$ cat src/rtl/keypad_pkg.sv
// Shared types and constants for the keypad scanner: FSM states, the blank
// digit code, operator codes and the row/column key action table.
package keypad_pkg;

  typedef enum logic [1:0] {
    SCAN     = 2'd0,
    DEBOUNCE = 2'd1,
    EMIT     = 2'd2,
    RELEASE  = 2'd3
  } state_e;

  localparam logic [3:0] BLANK = 4'hF;

  localparam logic [1:0] OP_A = 2'd0;
  localparam logic [1:0] OP_B = 2'd1;
  localparam logic [1:0] OP_C = 2'd2;
  localparam logic [1:0] OP_D = 2'd3;

  localparam logic [1:0] ACT_DIGIT = 2'd0;
  localparam logic [1:0] ACT_BKSP  = 2'd1;
  localparam logic [1:0] ACT_CLEAR = 2'd2;
  localparam logic [1:0] ACT_OP    = 2'd3;

  typedef struct packed {
    logic [1:0] act;
    logic [3:0] val;
  } key_t;

  // Indexed by {row, col}; entry 15 (r3,c3) is leftmost.
  localparam key_t [15:0] KEY_LUT = {
    {ACT_OP,    2'b00, OP_D}, {ACT_CLEAR, 4'h0}, {ACT_DIGIT, 4'h0}, {ACT_BKSP, 4'h0},
    {ACT_OP,    2'b00, OP_C}, {ACT_DIGIT, 4'h9}, {ACT_DIGIT, 4'h8}, {ACT_DIGIT, 4'h7},
    {ACT_OP,    2'b00, OP_B}, {ACT_DIGIT, 4'h6}, {ACT_DIGIT, 4'h5}, {ACT_DIGIT, 4'h4},
    {ACT_OP,    2'b00, OP_A}, {ACT_DIGIT, 4'h3}, {ACT_DIGIT, 4'h2}, {ACT_DIGIT, 4'h1}
  };

endpackage

$ cat src/rtl/keypad_sync.sv
// Two-flop synchroniser for the asynchronous keypad row inputs.
module keypad_sync #(
  parameter int W = 4
) (
  input  logic         clock,
  input  logic         reset,
  input  logic [W-1:0] d,
  output logic [W-1:0] q
);

  logic [W-1:0] sync_p0;
  logic [W-1:0] sync_p1;

  // Reset to the released (all-high) level so no phantom press is seen.
  always_ff @(posedge clock) begin
    if (reset) begin
      sync_p0 <= '1;
      sync_p1 <= '1;
    end else begin
      sync_p0 <= d;
      sync_p1 <= sync_p0;
    end
  end

  assign q = sync_p1;

endmodule

$ cat src/rtl/keypad_scan.sv
// 4x4 keypad scanner: column scan, press/release debounce, one pulse per key.
// Optional macro KEYPAD_OPKEYS_EN enables operator outputs for keys A-D;
// without it those keys are debounced silently and op/op_valid stay 0.
module keypad_scan
  import keypad_pkg::*;
#(
  parameter int SCAN_DIV     = 1000,
  parameter int DEBOUNCE_CNT = 20000
) (
  input  logic       clock,
  input  logic       reset,
  input  logic [3:0] row,
  output logic [3:0] col,
  output logic [3:0] digit,
  output logic       load,
  output logic       bksp,
  output logic       clear,
  output logic [1:0] op,
  output logic       op_valid
);

  localparam int DIV_W = (SCAN_DIV > 1) ? $clog2(SCAN_DIV) : 1;
  localparam int DEB_W = $clog2(DEBOUNCE_CNT + 1);
  localparam logic [DIV_W-1:0] DIV_LAST = DIV_W'(SCAN_DIV - 1);
  localparam logic [DEB_W-1:0] DEB_LAST = DEB_W'(DEBOUNCE_CNT - 1);

  logic [3:0]       row_s;
  state_e           state_q, state_d;
  logic [1:0]       col_idx_q, col_idx_d;
  logic [1:0]       row_idx_q, row_idx_d;
  logic [DIV_W-1:0] div_q, div_d;
  logic [DEB_W-1:0] deb_q, deb_d;
  logic [3:0]       digit_q, digit_d;
  logic             load_c, bksp_c, clear_c;
  key_t             key;
`ifdef KEYPAD_OPKEYS_EN
  logic [1:0]       op_q, op_d;
  logic             op_fire;
`endif

  keypad_sync #(.W(4)) u_sync (
    .clock (clock),
    .reset (reset),
    .d     (row),
    .q     (row_s)
  );

  // Lowest-index low row wins when several rows are pressed together.
  function automatic logic [1:0] low_row(input logic [3:0] r);
    if (!r[0])      return 2'd0;
    else if (!r[1]) return 2'd1;
    else if (!r[2]) return 2'd2;
    else            return 2'd3;
  endfunction

  assign key = KEY_LUT[{row_idx_q, col_idx_q}];

  // State and datapath registers.
  always_ff @(posedge clock) begin
    if (reset) begin
      state_q   <= SCAN;
      col_idx_q <= 2'd0;
      row_idx_q <= 2'd0;
      div_q     <= '0;
      deb_q     <= '0;
      digit_q   <= BLANK;
`ifdef KEYPAD_OPKEYS_EN
      op_q      <= OP_A;
`endif
    end else begin
      state_q   <= state_d;
      col_idx_q <= col_idx_d;
      row_idx_q <= row_idx_d;
      div_q     <= div_d;
      deb_q     <= deb_d;
      digit_q   <= digit_d;
`ifdef KEYPAD_OPKEYS_EN
      op_q      <= op_d;
`endif
    end
  end

  // Next-state, counters and EMIT-cycle pulse decode.
  always_comb begin
    state_d   = state_q;
    col_idx_d = col_idx_q;
    row_idx_d = row_idx_q;
    div_d     = div_q;
    deb_d     = deb_q;
    digit_d   = digit_q;
    load_c    = 1'b0;
    bksp_c    = 1'b0;
    clear_c   = 1'b0;
`ifdef KEYPAD_OPKEYS_EN
    op_d      = op_q;
    op_fire   = 1'b0;
`endif
    case (state_q)
      SCAN: begin
        if (div_q == DIV_LAST) begin
          div_d = '0;
          if (row_s != 4'hF) begin
            row_idx_d = low_row(row_s);
            deb_d     = '0;
            state_d   = DEBOUNCE;
          end else begin
            col_idx_d = col_idx_q + 2'd1;
          end
        end else begin
          div_d = div_q + 1'b1;
        end
      end
      DEBOUNCE: begin
        if (!row_s[row_idx_q]) begin
          if (deb_q == DEB_LAST) begin
            deb_d   = '0;
            state_d = EMIT;
            // Value registers change on entry so they are valid with the pulse.
            if (key.act == ACT_DIGIT) digit_d = key.val;
`ifdef KEYPAD_OPKEYS_EN
            if (key.act == ACT_OP) op_d = key.val[1:0];
`endif
          end else begin
            deb_d = deb_q + 1'b1;
          end
        end else begin
          deb_d     = '0;
          div_d     = '0;
          col_idx_d = col_idx_q + 2'd1;
          state_d   = SCAN;
        end
      end
      EMIT: begin
        deb_d   = '0;
        state_d = RELEASE;
        // Gated by reset so an abort in this cycle emits nothing.
        if (!reset) begin
          case (key.act)
            ACT_DIGIT: load_c  = 1'b1;
            ACT_BKSP:  bksp_c  = 1'b1;
            ACT_CLEAR: clear_c = 1'b1;
            default: begin
`ifdef KEYPAD_OPKEYS_EN
              op_fire = 1'b1;
`endif
            end
          endcase
        end
      end
      RELEASE: begin
        if (row_s == 4'hF) begin
          if (deb_q == DEB_LAST) begin
            deb_d     = '0;
            div_d     = '0;
            col_idx_d = col_idx_q + 2'd1;
            state_d   = SCAN;
          end else begin
            deb_d = deb_q + 1'b1;
          end
        end else begin
          deb_d = '0;
        end
      end
      default: state_d = SCAN;
    endcase
  end

  assign col   = ~(4'b0001 << col_idx_q);
  assign digit = digit_q;
  assign load  = load_c;
  assign bksp  = bksp_c;
  assign clear = clear_c;
`ifdef KEYPAD_OPKEYS_EN
  assign op       = op_q;
  assign op_valid = op_fire;
`else
  assign op       = 2'b00;
  assign op_valid = 1'b0;
`endif

endmodule

$ cat config.mk
export PLATFORM = asap7
export DESIGN_NAME = keypad_scan
export DESIGN_NICKNAME = d
export VERILOG_FILES = /design/src/rtl/keypad_pkg.sv /design/src/rtl/keypad_sync.sv /design/src/rtl/keypad_scan.sv
export SDC_FILE = /design/constraint.sdc
export NUM_CORES = 1
export LEC_CHECK = 0
export BUFFER_PORTS_ARGS = -buffer_cell BUFx4_ASAP7_75t_R
export CORE_ASPECT_RATIO = 0.8
export CORE_MARGIN = 3
export CORE_UTILIZATION = 49
export CORNER = BC
export DETAILED_ROUTE_END_ITERATION = 10
export PLACE_DENSITY = 0.71
export SLEW_MARGIN = 20
export SYNTH_ARGS = -nofsm -noshare
export SYNTH_HDL_FRONTEND = slang
export SYNTH_SLANG_ARGS = --single-unit
$ cat constraint.sdc
# times in ps, capacitances in fF
create_clock -name clock -period 330 [get_ports clock]
set_input_delay 0 -clock clock [delete_from_list [all_inputs] [get_ports clock]]
set_output_delay 0 -clock clock [all_outputs]
set_load 2 [all_outputs]
# [After elaboration in Yosys (flattened, before gate mapping)]
# Memories as Yosys holds them, arrays and structs flattened.
# Index checks and enable logic that the tools add are counted.
[totals] romBits=96 input_bits=6 mem_count=1 word_cells=81 register_bits=43
[mem_list] name="(no name shown)" depth=16 word_bits=6 read_ports=1 rd_clocked_by_memory_dff=0 wr=0 line="keypad_scan.sv:56" source="assign key = KEY_LUT[{row_idx_q, col_idx_q}];"
[classes] add_sub_neg=3 shifts=1 bitwise_logic=2 muxes=39 eq_ne=16 n_reduce_logical=9 n_lt_le_gt_ge=2
[op_table] op="15-bit two-way mux" count=5
[op_table] op="15-bit case mux with 4 select lines" count=1
[op_table] op="10-bit two-way mux" count=4
[op_table] op="10-bit case mux with 3 select lines" count=1
[op_table] op="2-bit two-way mux" count=13
[op_table] op="15-bit by 1-bit adder with 15-bit output, second input constant" count=1
[op_table] op="15-bit equality test, second input constant" count=1
[op_table] op="2-bit inequality test, second input constant" count=6
[op_table] op="1-bit two-way mux" count=11
[op_table] op="10-bit by 1-bit adder with 10-bit output, second input constant" count=1
[op_table] op="10-bit equality test, second input constant" count=1
[op_table] op="2-bit case mux with 4 select lines" count=1
[op_table] op="4-bit AND reduction" count=2
[op_table] op="2-bit equality test, second input constant" count=3
[op_table] op="6-bit two-way mux" count=1
[op_table] op="2-bit case mux with 3 select lines" count=1
[op_table] op="6-bit AND reduction" count=1
[op_table] op="4-bit by 5-bit < comparator with 1-bit output, second input constant" count=1
[op_table] op="5-bit AND reduction" count=1
[op_table] op="2-bit by 1-bit equality test with 1-bit output, second input constant" count=2
[op_table] op="4-bit equality test, second input constant" count=1
[op_table] op="2-bit zero test" count=2
[op_table] op="4-bit inequality test, second input constant" count=1
[op_table] op="4-bit NOT" count=1
[op_table] op="other kinds (9)" count=9

# [Longest topological paths before layout]
# Gate-level depths: netlist (run 1).
[depth] word_depth=6 depth_mapped=9 ltp_nobuf=6

# [Hierarchy]
# Synthesis (run 1) repeated with hierarchy kept, for this count alone.
[hier_totals] cells_unflattened=267 hier_area_um2=33.301
[modules_own_cells] module="keypad_scan" area_each_um2=29.772 instances=1 seq_area_each_um2=10.206 cells_each=246
[modules_own_cells] module="keypad_sync" area_each_um2=3.528 instances=1 seq_area_each_um2=2.333 cells_each=21

# [Least setup slack after synthesis (run 1)]
# OpenSTA, ideal clock, no wires.
[synth_path] kind="register -> register" startpoint="reg div_q[0]" endpoint="reg deb_q[8]" arrival_time_ps=214.3 path_slack_ps=100.5 setup_time_ps=15.2 period_less_slack_ps=229.5 path_stages_with_launch=10 path_cell_list="DFFHQNx1 > BUFx6f > OR3x1 > OR4x1 > OA21x2 > BUFx6f > BUFx12f > OR4x1 > NAND2x1 > AND3x2"
[synth_via] elab_chain_len=3
[synth_lines] item="from (decl)" line="keypad_scan.sv:31" source="logic [DIV_W-1:0] div_q, div_d;"
[synth_lines] item="from (signal assigned)" line="keypad_scan.sv:74" source="div_q <= div_d;"
[synth_lines] item="10-bit equality test" line="keypad_scan.sv:100" source="if (div_q == DIV_LAST) begin"
[synth_lines] item="2-bit inequality test (no source line)"
[synth_lines] item="2-bit AND reduction (no source line)"
[synth_lines] item="to (signal assigned)" line="keypad_scan.sv:65" source="deb_q <= '0;"
[synth_lines] item="to (signal assigned)" line="keypad_scan.sv:75" source="deb_q <= deb_d;"
[synth_lines] item="to (decl)" line="keypad_scan.sv:32" source="logic [DEB_W-1:0] deb_q, deb_d;"
# Every way passes these cells.
# A chain may end at the register's enable or synchronous reset.

# [Worst setup path after layout (run 1)]
[layout_path] startpoint="reg div_q[0]" endpoint="reg deb_q[9]"
# Same word-level chain as after synthesis.

==> results of run 1 <==
-- per-layer routing --
layer / part of all wire / wire length [um] / vias up / track usage
M1: - / - / 986 / -
M2: 0.44 / 261 / 1278 / 0.0832
M3: 0.46 / 274 / 89 / 0.0646
M4: 0.076 / 45 / 18 / 0.0171
M5: 0.020 / 12 / 0 / 0.00797
M6: 0 / 0 / 0 / 0
M7: 0 / 0 / - / 0
-- layout make-up --
| cell class | count | area (sq um) |
|---|---|---|
| fillers | 347 | 27.4 |
| multi-input cells | 182 | 18.4 |
| flip-flops and latches | 43 | 12.5 |
| repair buffers | 31 | 2.73 |
| well taps | 52 | 1.52 |
| inverters | 32 | 1.40 |
| clock buffers | 8 | 1.04 |
| tie cells | 3 | 0.131 |
-- power groups by stage --
stage	registers, W	clock network (W)	logic (W)
2_1_floorplan	0.000207	0	0.0000149
3_3_place_gp	0.000208	0	0.0000158
3_5_place_dp	0.000208	0	0.0000159
4_1_cts	0.000200	0.000143	0.0000198
5_1_grt	0.000200	0.000149	0.0000208
6_report	0.000200	0.000142	0.0000199
-- registers in the layout (all words and copies together) (netlist names) --
register,cells
col_idx_q,2
deb_q,15
digit,4
div_q,10
row_idx_q,2
state_q,2
u_sync.q,4
u_sync.sync_p0,4
-- worst paths after layout --
| check | end | cells past startpoint |
|---|---|---|
| hold / removal | col_idx_q[1] | 5 |
| hold reg to reg | u_sync.q[1] | 1 |
| setup reg to reg | deb_q[9] | 6 |
| setup / recovery | deb_q[9] | 6 |
-- Yosys cell counts (all sizes together) (9+ instances only) --
library cell / n
OA211: 11
NAND2: 33
BUF: 19
OR4: 15
OR2: 12
NOR2: 9
OR3: 19
DFFHQN: 43
INV: 32
AO21: 12
AND3: 23
-- worst reg2reg max path, stage delays in order (launching register included) --
cell      delay (ps)
DFFHQNx1          57
OR3x1             33
OR4x1             32
OA21x2            38
OR5x1             49
NAND2x1           10
AND3x1            18
-- logic make-up after synthesis --
| logic type | count (synthesis) |
|---|---|
| XOR/XNOR | 3 |
| other | 1 |
| AO/OA/AOI/OAI | 46 |
| flip-flops | 43 |
| AND/OR/NAND/NOR | 133 |
| buffers and inverters | 51 |
-- stage by stage --
step | power (W) | area, sq um | util | instances | hold WS [ps]
2_1_floorplan | 0.000222 | 34.3 | - | 279 | 4.55
3_3_place_gp | 0.000224 | 35.6 | 0.547 | 328 | 21.8
3_5_place_dp | 0.000224 | 35.6 | 0.547 | 328 | 21.9
4_1_cts | 0.000363 | 37.8 | 0.579 | 351 | 9.50
5_1_grt | 0.000371 | 37.8 | 0.579 | 351 | 8.26
6_report | 0.000362 | 37.8 | 0.579 | 351 | 10.6
==> qor.txt, run 1 <==
CTS Root Cell: BUFx2
Fin. Hold Viols: 0
Static Leak: 24.8 nW
HP Start: reset
Post-synthesis xor/xnor area fraction: 0.0145
First-pass GRT wire length: 973 um
Max-slew headroom: 0.747
Adder-cell share of the synthesized area: 0
Final worst path period share: 0.741
Reg2reg setup slack: 86 ps
# hold bufs at CTS: 15
Status: finished, final reports clean
Endpoints failing setup: 0
Combinational power share: 0.055
Detailed Routing Iterations Pass 1: 4
Ranking of synthesized cells by area: DFFHQNx1, NAND2x1, AND3x1
VDD IR max: 0.00420 V
Post-route DRC violation count: 0
CP Max Fanout: 19
Setup ws final: 85.5 ps
Maxcap violations: 0
Pwr Density: 9580 nW/um^2
Clock sink total: 43
Clock-pin slew on the worst setup and hold paths: 29 ps
Commonest non-fill, non-tap cell in the layout: DFFHQNx1
Sw frac: 0.217
Register area share after synthesis: 0.367
Share of layout cells above drive strength 1: 0.291
CTS Buf Count: 5
Yosys Warn Count: 1
Syn Area/Cell: 0.123 sq um
Core Region: 65.2 sq um
GRT Util Overall: 0.0356
FF+latch count, synth: 43
DIE AREA: 207 sq um
Biggest cell delay along the critical path: 57 ps
Post-Route WL: 593 um
HPWL after DPL: 435 um
CTS Buffer Depth: 2
Die Wd: 15.3 um
Max-slew violation count: 0
Post-CTS setup buffers: 0
Vias in the first global route: 2,138
Cell family with most CP delay: simple AND/OR/NAND/NOR gates
Fmax: 4090 MHz
Yosys top cell by area: DFFHQNx1
CP Launch Type: flop
Internal Power: 0.000283 W
Final net count: 304
Largest net degree at the start of global routing: 20
Gp weighted congestion: 0.537
I/O pin count: 20
Largest family of logic cells by synthesized area: simple AND/OR/NAND/NOR gates
Setup crit start: div_q[0]
Buffers on Ports: 16
Min Tclk post-route: 244 ps
Commonest non-fill, non-tap cells in the layout: DFFHQNx1, NAND2x1, INVx1
Setup TNS: 0 ps
Synth cell types: 34
Initial Util: 0.524
Net switching power: 0.0000787 W
Die Ht: 13.5 um
Global route total overflow: 0
CTS tree: built
Crit path buf inv count: 0
Mapped Cells: 277
Arr. time, crit path: 277 ps
Least-Margin Pin Slew: 80.9 ps
Compound-gate portion of the synthesized area: 0.154
Slowest CP cell: DFFHQNx1
DR WL/cell: 1.69 um
Synth-to-layout area growth: 10.5%
Critical Path RT: 362 ps
Crit path cell chain: OR3x1 -> OR4x1 -> OA21x2 -> OR5x1 -> NAND2x1 -> AND3x1
CTS resizes: 0
CP Class: reg2reg
Synth Cell Area: 34.2 sq um
Prevailing post-synth register cell: DFFHQNx1
Vias per Instance: 6.75
Clk pwr share: 0.392
H-tree depth: 2
Simple-Gate Fraction of Synth Area: 0.371
Pre-CTS setup slack: 88.8 ps
# diodes: 0
Starting DRT DRC Count: 33
Worst R2R Start: div_q[0]
Via count: 2,371
Post-DRT Antenna Nets: 0
Worst skew pair latency: 41 ps
Critical Path Sink Type: flop
Synth top area share: 0.367
RSZ-0062 raised after global routing: false
Site Rows: 26
Asr flop ratio synth: 0
Sequential group share of total power: 0.553
Min-delay worst type: in2reg
Max Clock Skew: 4.03 ps
Power figures use the tool's default switching activity.
==> run 2: changes to the inputs <==
==> constraint.sdc (replaced) <==
# times in ps, capacitances in fF
create_clock -name clock -period 250 [get_ports clock]
set_input_delay 0 -clock clock [delete_from_list [all_inputs] [get_ports clock]]
set_output_delay 0 -clock clock [all_outputs]
set_load 2 [all_outputs]
==> qor.txt, run 2 (synthesis results as in run 1) <==
Max FFs per register: 15
GRT Util Overall: 0.0370
Internal Power: 0.000385 W
Vias per Instance: 6.77
CTS resizes: 0
Clk pwr share: 0.401
CTS Buf Count: 5
Post-Route WL: 622 um
Clock sink total: 43
CP Launch Type: flop
Multi-input logic area: 18.4 sq um
Vias in the first global route: 2,226
CP Class: reg2reg
Buffers on Ports: 16
RSZ-0062 raised after global routing: false
Initial Util: 0.524
H-tree depth: 2
First-pass GRT wire length: 1020 um
Core Region: 65.2 sq um
Register area: 12.5 sq um
Largest net degree at the start of global routing: 20
Worst skew pair latency: 40 ps
Max-slew violation count: 0
Starting DRT DRC Count: 40
Fillers: 358
Setup TNS: 0 ps
Combinational power share: 0.062
Die Wd: 15.3 um
Global route total overflow: 0
Largest registers: deb_q: 15 flops, div_q: 10 flops
Critical Path RT: 283 ps
HPWL after DPL: 470 um
Commonest non-fill, non-tap cell in the layout: DFFHQNx1
Detailed Routing Iterations Pass 1: 3
CTS Root Cell: BUFx2
DIE AREA: 207 sq um
Die Ht: 13.5 um
CTS Buffer Depth: 2
Final net count: 319
DR WL/cell: 1.70 um
VDD IR max: 0.00439 V
Min-delay worst type: in2reg
Most flop-heavy register: deb_q
Final core utilization: 0.600
CTS tree: built
Gp weighted congestion: 0.532
Min Tclk post-route: 239 ps
Fin. Hold Viols: 0
Max Clock Skew: 3.47 ps
Site Rows: 26
Post-DRT Antenna Nets: 0
Status: finished, final reports clean
Sequential group share of total power: 0.537
Synth-to-layout area growth: 14.5%
CP Max Fanout: 19
Least-Margin Pin Slew: 56.5 ps
Commonest non-fill, non-tap cells in the layout: DFFHQNx1, NAND2x1, INVx1
Net switching power: 0.000104 W
Clock-pin slew on the worst setup and hold paths: 29 ps
Pwr Density: 12,500 nW/um^2
Static Leak: 26.8 nW
Hold slack: 10.9 ps
Critical Path Sink Type: flop
Endpoints failing setup: 0
Final worst path period share: 0.957
# diodes: 0
Arr. time, crit path: 272 ps
I/O pin count: 20
Via count: 2,477
Fmax: 4180 MHz
Max-slew headroom: 0.824
Post-route DRC violation count: 0
Maxcap violations: 0
Share of layout cells above drive strength 1: 0.325
Sw frac: 0.213
==> run 2: cell type report <==
cell class                 instances  share of cell area
multi-input combinational        182               0.471
timing repair buffer              46               0.103
tap                               52              0.0388
tie                                3             0.00335
sequential                        43               0.321
clock buffer                       8              0.0272
inverter                          32              0.0358
==> run 2: path summary, 6_finish.rpt <==
path	end	startpoint	slack (ps)	cells after the start
max	deb_q[9]	div_q[7]	11	6
max reg2reg	deb_q[9]	div_q[7]	11	6
min	col_idx_q[1]	reset	11	5
min reg2reg	u_sync.q[1]	u_sync.sync_p0[1]	32	1
==> run 2: power groups by stage <==
| stage | clock [W] | combinational (W) | sequential (W) |
|---|---|---|---|
| floorplan | 0 | 0.0000197 | 0.000273 |
| global placement | 0 | 0.0000250 | 0.000273 |
| detailed placement | 0 | 0.0000251 | 0.000273 |
| CTS | 0.000196 | 0.0000302 | 0.000263 |
| global route | 0.000204 | 0.0000318 | 0.000263 |
| finish | 0.000196 | 0.0000305 | 0.000263 |
==> run 2: metrics by stage <==
| step | power [W] | worst slack [ps] | instance area, sq um | cells |
|---|---|---|---|---|
| 2_1_floorplan | 0.000293 | 20.5 | 34.3 | 279 |
| 3_3_place_gp | 0.000298 | 16.3 | 37.0 | 343 |
| 3_5_place_dp | 0.000298 | 13.4 | 37.0 | 343 |
| 4_1_cts | 0.000489 | 13.8 | 39.1 | 366 |
| 5_1_grt | 0.000499 | 5.47 | 39.1 | 366 |
| 6_report | 0.000489 | 10.6 | 39.1 | 366 |
==> run 2: worst max-delay path, cell delays in order, from the launching register on <==
cell and delay (ps):
DFFHQNx1 49, OR4x1 34, OR4x1 34, OA21x2 39, OR5x1 42, NAND2x1 10
AND3x1 19
==> run 2: what timing repair did <==
action | in CTS | in global routing
hold endpoints to repair | 14 | 0
hold buffers | 15 | 0
setup buffers | 0 | 0
==> run 2: layer usage <==
layer,vias up,wire (um),GRT usage
M1,1016,-,-
M2,1324,267,0.0857
M3,119,287,0.0699
M4,18,56,0.0163
M5,0,10,0.00680
M6,0,0,0
M7,-,0,0
==> run 3: changes to the inputs <==
--- a/config.mk
+++ b/config.mk
@@ -12,6 +12,7 @@
 export CORNER = BC
 export DETAILED_ROUTE_END_ITERATION = 10
 export PLACE_DENSITY = 0.71
+export REMOVE_ABC_BUFFERS = 1
 export SLEW_MARGIN = 20
 export SYNTH_ARGS = -nofsm -noshare
 export SYNTH_HDL_FRONTEND = slang
==> qor.txt, run 3 (synthesis results as in run 1) <==
Synth-to-layout area growth: 13.3%
Largest registers: deb_q: 15 flops, div_q: 10 flops
Fin. Hold Viols: 0
Placed cell count: 342
Clk pwr share: 0.337
Non-Filler Instances: 365
Detailed Routing Iterations Pass 1: 4
Vias per Instance: 6.67
Largest net degree at the start of global routing: 20
Post-Route WL: 628 um
Post-CTS setup buffers: 0
Gp weighted congestion: 0.519
Post-DRT Antenna Nets: 0
CP Max Fanout: 19
Fmax: 4220 MHz
Register area: 12.5 sq um
Maxcap violations: 0
Net switching power: 0.000101 W
Worst skew pair latency: 41 ps
Setup TNS: 0 ps
Status: finished, final reports clean
Reg2reg setup slack: 13 ps
Min Tclk post-route: 237 ps
Share of layout cells above drive strength 1: 0.323
Final worst path period share: 0.949
# hold bufs at CTS: 15
H-tree depth: 2
Core Region: 65.2 sq um
CTS resizes: 0
CTS Buf Count: 5
Max Clock Skew: 4.24 ps
HPWL after DPL: 457 um
Initial Util: 0.524
Post-route DRC violation count: 0
Most flop-heavy register: deb_q
CP Launch Type: flop
Site Rows: 26
Buffers on Ports: 16
Die Wd: 15.3 um
DR WL M3: 305 um
Sequential group share of total power: 0.595
Multi-input logic area: 18.4 sq um
First-pass GRT wire length: 1000 um
Pwr Density: 11,400 nW/um^2
CTS Buffer Depth: 2
Max-slew violation count: 0
Max FFs per register: 15
Critical path's most frequent cell: OR4x1
Crit path cell chain: OR4x1 -> OR4x1 -> OA21x2 -> OR5x1 -> NAND2x1 -> OA211x2
VDD IR max: 0.00315 V
Vias in the first global route: 2,189
Least-Margin Pin Slew: 78.1 ps
# diodes: 0
DR WL/cell: 1.72 um
Global route total overflow: 0
Internal Power: 0.000340 W
Static Leak: 26.3 nW
Clock-pin slew on the worst setup and hold paths: 29 ps
Fillers: 323
Final net count: 318
CTS Root Cell: BUFx2
CTS tree: built
Biggest cell delay along the critical path: 48 ps
Starting DRT DRC Count: 62
Clock sink total: 43
Slowest CP cell: DFFHQNx1
DR WL M4: 53 um
WL M2: 258 um
Critical Path Sink Type: flop
Min-delay worst type: in2reg
Max-slew headroom: 0.756
Combinational power share: 0.068
Die Ht: 13.5 um
Commonest non-fill, non-tap cells in the layout: DFFHQNx1, NAND2x1, INVx1
Via count: 2,434
RSZ-0062 raised after global routing: false
Endpoints failing setup: 0
Commonest non-fill, non-tap cell in the layout: DFFHQNx1
Sw frac: 0.228
Critical Path RT: 283 ps
Arr. time, crit path: 270 ps
I/O pin count: 20
CP Class: reg2reg
GRT Util Overall: 0.0366
DIE AREA: 207 sq um
==> run 3: cell types whose count changed in the layout (fill, tap and decap cells not counted), sizes merged <==
cell / before / now
BUF: 54 / 53
==> run 3: power groups by stage <==
| stage | registers (W) | logic [W] | clock network [W] |
|---|---|---|---|
| 2_1_floorplan | 0.000274 | 0.0000151 | 0 |
| 3_3_place_gp | 0.000273 | 0.0000244 | 0 |
| 3_5_place_dp | 0.000273 | 0.0000247 | 0 |
| 4_1_cts | 0.000263 | 0.0000298 | 0.000148 |
| 5_1_grt | 0.000263 | 0.0000313 | 0.000154 |
| 6_report | 0.000263 | 0.0000300 | 0.000149 |
==> run 3: routing by layer <==
metal  share of wire  track usage  vias to the layer above
M1                 -            -                     1014
M2              0.41       0.0839                     1285
M3              0.49       0.0713                      115
M4             0.084       0.0154                       20
M5             0.018      0.00564                        0
M6                 0            0                        0
M7                 0            0                        -
==> run 3: final cells by class <==
type,count,share of cell area
clock buffers,8,0.0192
inverters,32,0.0362
multi-input cells,182,0.476
flip-flops and latches,43,0.324
well taps,52,0.0392
tie cells,3,0.00339
repair buffers,45,0.102
==> run 3: metrics by stage <==
stage / total power, W / hold slack [ps] / setup WS, ps / instance area [sq um] / util
floorplan: 0.000289 / -4.74 / 20.0 / 32.5 / -
global placement: 0.000297 / 21.8 / 16.3 / 36.9 / 0.566
detailed placement: 0.000298 / 21.9 / 13.4 / 36.9 / 0.566
CTS: 0.000440 / 10.5 / 16.1 / 38.7 / 0.594
global route: 0.000448 / 11.2 / 7.84 / 38.7 / 0.594
finish: 0.000441 / 10.9 / 12.8 / 38.7 / 0.594
==> run 3: path summary, 6_finish.rpt <==
check | startpoint | to | cells after the start
max | div_q[7] | deb_q[12] | 6
min | reset | col_idx_q[1] | 5
min reg2reg | u_sync.sync_p0[3] | u_sync.q[3] | 1
max reg2reg | div_q[7] | deb_q[12] | 6
==> run 3: critical path, delay by kind of cell, from the launching register on <==
kind | cells | cell delay, ps
AOI/OAI and AO/OA | 2 | 60
DFF | 1 | 48
and+or+nand+nor | 4 | 118
